## src/rtl/sqrt_pkg.sv

```systemverilog
// Shared types and constants for the sequential fixed-point square-root block.
package sqrt_pkg;

  typedef enum logic [1:0] {
    IDLE,
    CALC,
    DONE
  } state_e;

  localparam int ROUND_TRUNC   = 0;
  localparam int ROUND_NEAREST = 1;

endpackage

```

## src/rtl/sqrt_step.sv

```systemverilog
// One restoring digit-by-digit square-root iteration: consumes two radicand bits,
// produces one root bit and the updated partial remainder.
module sqrt_step #(
  parameter int RW = 10
) (
  input  logic [RW-1:0] rem_i,
  input  logic [RW-3:0] root_i,
  input  logic [1:0]    bits_i,
  output logic [RW-1:0] rem_o,
  output logic [RW-3:0] root_o
);

  logic [RW-1:0] remShift;
  logic [RW-1:0] trial;

  // The trial subtrahend is 4*root+1; the partial remainder never exceeds
  // 2*root, so its top two bits are always clear before the shift.
  always_comb begin
    remShift = (rem_i << 2) | RW'(bits_i);
    trial    = {root_i, 2'b01};
    if (remShift >= trial) begin
      rem_o  = remShift - trial;
      root_o = (root_i << 1) | (RW-2)'(1);
    end else begin
      rem_o  = remShift;
      root_o = root_i << 1;
    end
  end

endmodule

```

## src/rtl/sqrt_seq.sv

```systemverilog
// Sequential unsigned fixed-point square root, one root bit per clock, with a
// valid/ready handshake on both sides and optional round-to-nearest.
module sqrt_seq
  import sqrt_pkg::*;
#(
  parameter int WIDTH = 32,
  parameter int FRAC  = 8,
  parameter int ROUND = 0
) (
  input  logic             clk,
  input  logic             rst_n,
  input  logic             in_valid,
  output logic             in_ready,
  input  logic [WIDTH-1:0] x,
  output logic             out_valid,
  input  logic             out_ready,
  output logic [WIDTH-1:0] root,
  output logic             exact
);

  localparam int N    = (WIDTH + FRAC) / 2;
  localparam int RW   = N + 2;
  localparam int RADW = 2 * N;
  localparam int CW   = (N > 1) ? $clog2(N) : 1;

  if (((WIDTH + FRAC) % 2) != 0 || FRAC >= WIDTH || WIDTH < 4) begin : g_param_check
    $error("sqrt_seq: WIDTH+FRAC must be even, FRAC < WIDTH and WIDTH >= 4");
  end

  state_e           state_q, state_d;
  logic [CW-1:0]    cnt_q, cnt_d;
  logic [RADW-1:0]  rad_q, rad_d;
  logic [RW-1:0]    rem_q, rem_d;
  logic [N-1:0]     acc_q, acc_d;
  logic [WIDTH-1:0] root_q, root_d;
  logic             exact_q, exact_d;

  logic [RW-1:0]    stepRem;
  logic [N-1:0]     stepRoot;
  logic             roundUp;

  sqrt_step #(.RW(RW)) u_step (
    .rem_i  (rem_q),
    .root_i (acc_q),
    .bits_i (rad_q[RADW-1 -: 2]),
    .rem_o  (stepRem),
    .root_o (stepRoot)
  );

  // Final remainder above the truncated root means sqrt >= root + 0.5.
  assign roundUp = (ROUND == ROUND_NEAREST) && (stepRem > {2'b00, stepRoot});

  always_comb begin
    state_d = state_q;
    cnt_d   = cnt_q;
    rad_d   = rad_q;
    rem_d   = rem_q;
    acc_d   = acc_q;
    root_d  = root_q;
    exact_d = exact_q;
    case (state_q)
      IDLE: begin
        if (in_valid) begin
          rad_d   = RADW'(x) << FRAC;
          rem_d   = '0;
          acc_d   = '0;
          cnt_d   = CW'(N - 1);
          state_d = CALC;
        end
      end
      CALC: begin
        rem_d = stepRem;
        acc_d = stepRoot;
        rad_d = rad_q << 2;
        cnt_d = cnt_q - CW'(1);
        if (cnt_q == '0) begin
          cnt_d   = '0;
          root_d  = WIDTH'(stepRoot) + WIDTH'(roundUp);
          exact_d = (stepRem == '0);
          state_d = DONE;
        end
      end
      DONE: begin
        if (out_ready) begin
          state_d = IDLE;
        end
      end
      default: state_d = IDLE;
    endcase
  end

  always_ff @(posedge clk or negedge rst_n) begin
    if (!rst_n) begin
      state_q <= IDLE;
      cnt_q   <= '0;
      rad_q   <= '0;
      rem_q   <= '0;
      acc_q   <= '0;
      root_q  <= '0;
      exact_q <= 1'b0;
    end else begin
      state_q <= state_d;
      cnt_q   <= cnt_d;
      rad_q   <= rad_d;
      rem_q   <= rem_d;
      acc_q   <= acc_d;
      root_q  <= root_d;
      exact_q <= exact_d;
    end
  end

  assign in_ready  = (state_q == IDLE);
  assign out_valid = (state_q == DONE);
  assign root      = root_q;
  assign exact     = exact_q;

endmodule
```

## config.mk

```make
export PLATFORM = asap7
export DESIGN_NAME = sqrt_seq
export DESIGN_NICKNAME = d
export VERILOG_FILES = /design/src/rtl/sqrt_pkg.sv /design/src/rtl/sqrt_step.sv /design/src/rtl/sqrt_seq.sv
export SDC_FILE = /design/constraint.sdc
export NUM_CORES = 1
export LEC_CHECK = 0
export ABC_AREA = 0
export BUFFER_PORTS_ARGS = -buffer_cell BUFx2_ASAP7_75t_R
export CORE_UTILIZATION = 35
export CORNER = WC
export CTS_CLUSTER_DIAMETER = 50
export DETAILED_ROUTE_END_ITERATION = 8
export GPL_ROUTABILITY_DRIVEN = 0
export PLACE_DENSITY_LB_ADDON = 0.1
export SETUP_SLACK_MARGIN = 40.0
export SYNTH_ARGS = -nofsm -noshare
export SYNTH_HDL_FRONTEND = slang
export SYNTH_SLANG_ARGS = --single-unit
```

## constraint.sdc

```tcl
# times in ps, capacitances in fF
create_clock -name clk -period 960 [get_ports clk]
set_input_delay 96 -clock clk [delete_from_list [all_inputs] [get_ports clk]]
set_output_delay 96 -clock clk [all_outputs]
set_load 0.5 [all_outputs]
```

Yosys cells after proc, flatten, opt, wreduce, memory -nomap -nowiden
Index checks and enable logic that the tools add are counted.
{"block": "classes", "mux": 15, "reduce_logical": 7, "n_bitwise": 1, "order_cmp": 1, "eq_ne": 5, "n_addsub": 2}
{"op": "$pmux 20 s2", "n": 2}
{"op": "$pmux 40 s2", "n": 1}
{"op": "$mux 20", "n": 2}
{"op": "$mux 40", "n": 1}
{"op": "$ge 22x22->1", "n": 1}
{"op": "$logic_not 22->1", "n": 1}
{"op": "$mux 22", "n": 1}
{"op": "$or 22x2->22", "n": 1}
{"op": "$sub 22x22->22", "n": 1}
{"op": "$mux 5", "n": 2}
{"op": "$pmux 5 s2", "n": 1}
{"op": "$mux 2", "n": 3}
{"op": "$pmux 2 s3", "n": 1}
{"op": "$logic_not 5->1", "n": 1}
{"op": "$sub 5x1->5 const B", "n": 1}
{"op": "$ne 2x2->1 const B", "n": 2}
{"op": "$reduce_and 2->1", "n": 2}
{"op": "$reduce_and 3->1", "n": 1}
{"op": "$eq 2x1->1 const B", "n": 1}
{"op": "$eq 2x2->1 const B", "n": 1}
{"op": "$logic_not 2->1", "n": 1}
{"op": "$ne 2x1->1 const B", "n": 1}
{"op": "$reduce_bool 2->1", "n": 1}
{"op": "$mux 1", "n": 1}
{"block": "word_totals", "out_inout_bits": 35, "reg_bits": 108, "input_bits": 36, "word_cells": 38}

Longest topological paths before layout
Gate-level depths: netlist of the first run.
{"block": "depth", "depth_word": 4, "depth_mapped": 14, "mapped_depth_nobuf": 12}

Hierarchy
A second synthesis of the first run with hierarchy kept.
{"block": "unflattened", "cells_unflattened": 814, "area_unflattened_um2": 105.938}
{"module": "sqrt_seq", "seq_area_each_um2": 38.666, "area_each_um2": 72.813, "cells_each": 511, "instances": 1}
{"module": "sqrt_step", "seq_area_each_um2": 0.000, "area_each_um2": 33.126, "cells_each": 303, "instances": 1}

Worst setup path before layout of the first run
OpenSTA, ideal clock, no wires.
{"block": "synth_timing", "path_kind": "flip-flop to flip-flop", "start": "register rad_q[38]", "end": "register exact_q (netlist: exact)", "period_less_slack_ps": 729.7, "slack_ps": 230.3, "arrival_time_ps": 696.7, "path_stages_with_launch": 15, "path_buffers": 2, "required_time_ps": 927.0, "setup_ps": 33.0, "path_cell_list": "DFFASRHQNx1 BUFx6f AND2x2 FAx1 MAJx2 OA211x2 OA211x2 OR3x1 XNOR2x2 OA21x2 OA21x2 AND5x1 AND5x1 AO32x1 BUFx3"}
{"block": "synth_via", "elab_chain_len": 4, "word_cells_on_any_way": 5, "classes_between": "1 x add/sub; 1 x order compare; 1 x mux; 1 x bitwise; 1 x reduce/logical"}
{"element": "start: declaration", "line": "sqrt_seq.sv:32", "source": "logic [RADW-1:0] rad_q, rad_d;"}
{"element": "start signal: assignment", "line": "sqrt_seq.sv:104", "source": "rad_q <= rad_d;"}
{"element": "$or 22x2->22 *", "line": "sqrt_step.sv:19", "source": "remShift = (rem_i << 2) | RW'(bits_i);"}
{"element": "$sub 22x22->22 / $ge 22x22->1 (equally long branches)", "line": "sqrt_step.sv:22, sqrt_step.sv:21"}
{"element": "$mux 22 *", "line": "sqrt_step.sv:21", "source": "if (remShift >= trial) begin"}
{"element": "$logic_not 22->1 *", "line": "sqrt_seq.sv:79", "source": "exact_d = (stepRem == '0);"}
{"element": "end signal: assignment", "line": "sqrt_seq.sv:108", "source": "exact_q <= exact_d;"}
{"element": "end: declaration", "line": "sqrt_seq.sv:36", "source": "logic exact_q, exact_d;"}
Mark *: on every way between the ends. The rest lies on a longest branch, timed or not.
A chain may end at the register's enable or synchronous reset.

Worst setup path in the final report of the first run
{"block": "layout_timing", "start": "register rem_q[0]", "end": "register exact_q (netlist: exact)"}
{"block": "layout_via", "elab_chain_len": 4, "word_cells_on_any_way": 5, "classes_between": "1 x add/sub; 1 x order compare; 1 x mux; 1 x bitwise; 1 x reduce/logical"}
{"element": "start: declaration", "line": "sqrt_seq.sv:33", "source": "logic [RW-1:0] rem_q, rem_d;"}
{"element": "start signal: assignment", "line": "sqrt_seq.sv:105", "source": "rem_q <= rem_d;"}
{"element": "$or 22x2->22 *", "line": "sqrt_step.sv:19"}
{"element": "$sub 22x22->22 / $ge 22x22->1 (equally long branches)", "line": "sqrt_step.sv:22, sqrt_step.sv:21"}
{"element": "$mux 22 *", "line": "sqrt_step.sv:21"}
{"element": "$logic_not 22->1 *", "line": "sqrt_seq.sv:79"}
Marks and branches as above.

==> reports/results.txt, run 1 <==
Via density: 7.24
Post-synthesis cell area: 95.3 um2
Hold path depth: 3
Area occupied by multi-input gates: 47.6 um2
WL final: 2.07 mm
Post-route setup slack: 141 ps
Diodes inserted: 0
Outcome: complete, no violations
Syn_area_per_cell: 0.141 um2
Root buffer cell: BUFx4
Simple-Gate Fraction of Synth Area: 13.9%
Largest net degree at the start of global routing: 74
First-pass GRT wire length: 3.27 mm
# rows: 60
Worst Reg2Reg Path Length in Cells: 12
GR Overflow Total: 0
Synthesized flop and latch total: 100
Max Cap Viol: 0
Register area share after synthesis: 39.8%
Boundary Pins: 71
Fin area: 104 um2
Most frequent cells in the layout: 100 x DFFASRHQNx1, 100 x TIEHIx1, 69 x INVx1
Gr usage total: 7.38%
Chip width: 18.5 um
Largest family of logic cells by synthesized area: compound AO/OA/AOI/OAI gates
Reg2reg setup slack: 141 ps
Critical R2R Capture: exact
Vias in the first global route: 6171
Adder-cell share of the synthesized area: 1.59%
Period utilization: 85.3%
Final Slew Violations: 0
Nets: 823
Worst Hold Class: in2reg
Worst-path fanout max: 14
Worst-Skew Late Latency: 101 ps
Setup crit start kind: flip-flop
CTS Buffer Depth: 2
Total negative setup slack: 0 ps
Compound-Gate Fraction of Synth Area: 27.6%
Share of layout cells above drive strength 1: 34.0%
Number of fill cells: 1341
Post-synthesis xor/xnor area fraction: 6.93%
Port bufs: 58
Initial Util: 35.7%
Sink Count: 100
Die Area: 342 um2
Reg clk slew, reported paths: 51 ps
DP HPWL: 1.50 mm
Post-place instance area: 102 um2
Final core occ: 39.0%
Htree depth: 3
ANT nets after route: 0
CP Data Required Time: 1031 ps
WP data arrival: 890 ps
Unrepaired setup endpoints after global routing: no
Worst setup EP type: flip-flop
Yosys warning count: 1
FF+latch area: 37.9 um2
CP Class: reg2reg
Drt wl/cell: 2.27 um
Worst rel slew slack: 27.8%
Drt initial violations: 165
Final setup fails: 0
Drt drc: 0
Area Overhead vs Synth: 9.37%
First-pass DRT Iterations: 4
Worst slew pin tran: 231 ps
Post-Place Setup Slack: 150 ps
Hold endpoint: state_q[1]
R2R Path Start: rem_q[0]
Core ar.: 267 um2
Post-Route Skew: 10.6 ps
Cell variety after synth: 42
Vias: 6599
Clock period minus final worst setup slack: 819 ps
HP Start: out_ready
Post_cts resized: 0
Number of CTS-inserted buffers: 9
Count of final hold-check violations: 0
FMAX: 1220 MHz
Post-Syn Instances: 675
Die Ht: 18.5 um
TritonCTS clock tree: built
[cells in the mapped netlist (all sizes together)]
library cell	n	area [um2]
DFFASRHQN	100	37.9
BUF	79	6.58
INV	70	3.08
NAND2	55	4.81
OA211	46	5.37
AO21	40	3.50
OA21	38	3.88
AND2	37	3.24
XNOR2	34	5.48
AOI21	33	3.85
AO32	27	3.15
OAI22	15	2.19
OR3	15	1.31
OAI21	12	1.40
AND3	10	0.875
MAJ	10	1.31
AO22	9	1.18
OR2	7	0.612
XOR2	7	1.12
NAND3	5	0.802
NOR2	4	0.350
NOR3	4	0.642
AND5	3	0.350
AO221	2	0.292
AOI211	2	0.350
AND4	1	0.117
AO211	1	0.233
AO222	1	0.175
AOI221	1	0.204
AOI22	1	0.146
FA	1	0.204
OA221	1	0.233
OA22	1	0.146
OR4	1	0.102
TIEHI	1	0.0437
TIELO	1	0.0437
[critical path, cell delays in order (launching register included)]
cell         delay [ps]
DFFASRHQNx1         145
NAND3x1              56
AO221x1              53
AO211x2              53
AND4x2               61
OAI21x1              33
OAI21x1              97
BUFx2                86
AND2x2               41
XNOR2x2              36
OA21x2               32
AND5x1               59
AO32x1               36
[metal layers]
layer	routed length, um	share of wire, %	vias up	global-route usage, %
M7	0	0	-	0
M6	0	0	0	0
M5	61	2.9	0	2.05
M4	128	6.2	50	1.75
M3	1060	51	260	15.3
M2	820	40	3880	16.9
M1	-	-	2409	-
[repair_timing]
| item | in CTS | in global routing |
|---|---|---|
| endpoints found under the setup margin | 0 | 0 |
| endpoints found under the hold margin | 0 | 2 |
| hold buffers | 0 | 1 |
| setup buffers | 0 | 0 |
[worst max-delay path by stage]
stage,start,end,slack (ps),cells after the start
3_5_place_dp,rem_q[0],exact,150,12
4_1_cts,rem_q[0],exact,141,12
5_1_grt,rem_q[0],exact,111,12
2_1_floorplan,rad_q[38],exact,230,14
3_3_place_gp,rem_q[0],exact,159,12
6_report,rem_q[0],exact,141,12
[per-stage QoR]
step | hold slack, ps | instances
finish | 20.8 | 911
detailed placement | 82.4 | 894
floorplan | 67.8 | 785
global placement | 81.6 | 894
CTS | 2.37 | 910
global route | 14.0 | 911
[flip-flops by register name, summed over array words and instances (netlist names)]
register,cells
rad_q,32
acc_q,20
rem_q,20
root,20
cnt_q,5
state_q,2
exact,1
[cell type report]
type / instances / area share [%]
multi-input combinational: 424 / 45.7
timing repair buffer: 69 / 4.94
inverter: 70 / 2.95
clock inverter: 5 / 0.924
tap: 120 / 3.36
sequential: 100 / 36.4
tie: 112 / 4.70
clock buffer: 11 / 1.02
[kinds of logic (layout without fill, tap and decap cells)]
kind of cell,count (synthesis),in the layout
buffers and inverters,149,155
flip-flops,100,100
AND/OR/NAND/NOR,142,142
other,2,112
AO/OA/AOI/OAI,230,230
adder cells (fa/ha/maj),11,11
XOR/XNOR,41,41
Power of run 1 is not shown: default switching activity piles up to over one toggle a cycle in this logic, so the estimate is an artifact.
==> inputs of run 2 (changes only) <==
RECOVER_POWER = 50   (was not set)
==> reports/results.txt, run 2 (synthesis gave the netlist of run 1 again) <==
Failing checks: slew limit
Critical R2R Capture: exact
WP data arrival: 890 ps
M4 Wirelength: 128 um
Worst Reg2Reg Path Length in Cells: 12
Worst slew pin tran: 522 ps
Drt wl/cell: 2.27 um
Worst rel slew slack: -63.2%
Worst-Skew Late Latency: 101 ps
Critical path's slowest cell: DFFASRHQNx1
Most frequent cells in the layout: 100 x DFFASRHQNx1, 100 x TIEHIx1, 70 x BUFx2
CP bufs+invs: 1
Count of final hold-check violations: 0
Reg clk slew, reported paths: 51 ps
Die Ht: 18.5 um
Port bufs: 58
Initial Util: 35.7%
Final setup fails: 0
M3 wire len: 1.06 mm
Number of CTS-inserted buffers: 9
Post-CTS Setup Inserts: 0
Worst path most repeated cell: OAI21x1
Highest metal used: M5
Drt initial violations: 161
First-pass GRT wire length: 3.27 mm
Sink Count: 100
Total negative setup slack: 0 ps
CP Data Required Time: 1031 ps
Reg2reg setup slack: 141 ps
Worst setup EP type: flip-flop
Crit path max-delay family: compound AO/OA/AOI/OAI gates
Unrepaired setup endpoints after global routing: no
Diodes inserted: 0
First-pass DRT Iterations: 4
Clock period minus final worst setup slack: 819 ps
Root buffer cell: BUFx4
Area Overhead vs Synth: 9.26%
Vias in the first global route: 6171
DP HPWL: 1.50 mm
CTS Buffer Depth: 2
Largest net degree at the start of global routing: 74
GR Overflow Total: 0
Max Cap Viol: 0
Setup crit start kind: flip-flop
TritonCTS clock tree: built
Max incr delay on CP: 145 ps
Share of layout cells above drive strength 1: 34.0%
Chip width: 18.5 um
Worst-path fanout max: 14
Critical Path Stages: 12
CP Capture Point: exact
Worst Setup SP: rem_q[0]
Fin area: 104 um2
Boundary Pins: 71
Max FFs per register: 32
Period utilization: 85.3%
Final Slew Violations: 74
Core ar.: 267 um2
Outcome: finished with violations
Die Area: 342 um2
FMAX: 1220 MHz
Number of fill cells: 1342
ANT nets after route: 0
WL M2: 820 um
Via density: 7.24
CP Class: reg2reg
Vias: 6594
Htree depth: 3
WL final: 2.07 mm
Drt drc: 0
# rows: 60
Gr usage total: 7.38%
Worst Hold Class: in2reg
Critical Path, Cell by Cell: NAND3x1 > AO221x1 > AO211x2 > AND4x2 > OAI21x1 > OAI21x1 > BUFx2 > AND2x2 > XNOR2x2 > OA21x2 > AND5x1 > AO32x1
Biggest register: rad_q
Post-Route Skew: 10.2 ps
Post_cts resized: 0
Post-place instance area: 102 um2
Nets: 823
R2R Path Start: rem_q[0]
==> run 2: cell count changes in the layout (fill, tap and decap cells not counted) <==
cell    before  now
BUFx2       68   70
BUFx4       10    9
BUFx6f       1    0
==> run 2: final cells by class <==
cell class | instances | area (um2) | share of cell area [%]
well taps | 120 | 3.50 | 3.36
inverters | 70 | 3.08 | 2.96
tie cells | 112 | 4.90 | 4.71
multi-input cells | 424 | 47.6 | 45.8
flip-flops and latches | 100 | 37.9 | 36.4
clock inverters | 5 | 0.962 | 0.924
repair buffers | 69 | 5.04 | 4.85
clock buffers | 11 | 1.06 | 1.02
==> run 2: routing by layer <==
layer	up-vias	global-route usage, %
M7	-	0
M6	0	0
M5	0	2.05
M4	50	1.75
M3	260	15.3
M2	3875	16.9
M1	2409	-
==> run 2: worst min path at each step <==
stage / startpoint / to / cells past startpoint
after global placement: rad_q[28] / rad_q[28] / 1
after detailed placement: rad_q[13] / rad_q[13] / 1
final: out_ready / state_q[1] / 3
after global routing: out_ready / state_q[1] / 3
after floorplan: rst_n / acc_q[0] / 0
after CTS: rst_n / acc_q[18] / 1
==> run 2: tightest hold or removal path, stage by stage <==
cell    delay, ps
BUFx2          19
INVx1           9
AO21x1         29
==> run 2: timing repair <==
action                                  CTS  global route
endpoints found under the setup margin    0             0
hold buffers                              0             1
endpoints found under the hold margin     0             2
==> run 2: per-stage QoR <==
stage	hold slack, ps	util [%]	instances	worst slack, ps
floorplan	67.8	-	785	230
global placement	81.6	38.3	894	159
detailed placement	82.4	38.3	894	150
CTS	2.37	39.0	910	141
global route	14.0	39.0	911	111
finish	20.8	39.0	911	141
Power of run 2 is left out for the same reason.
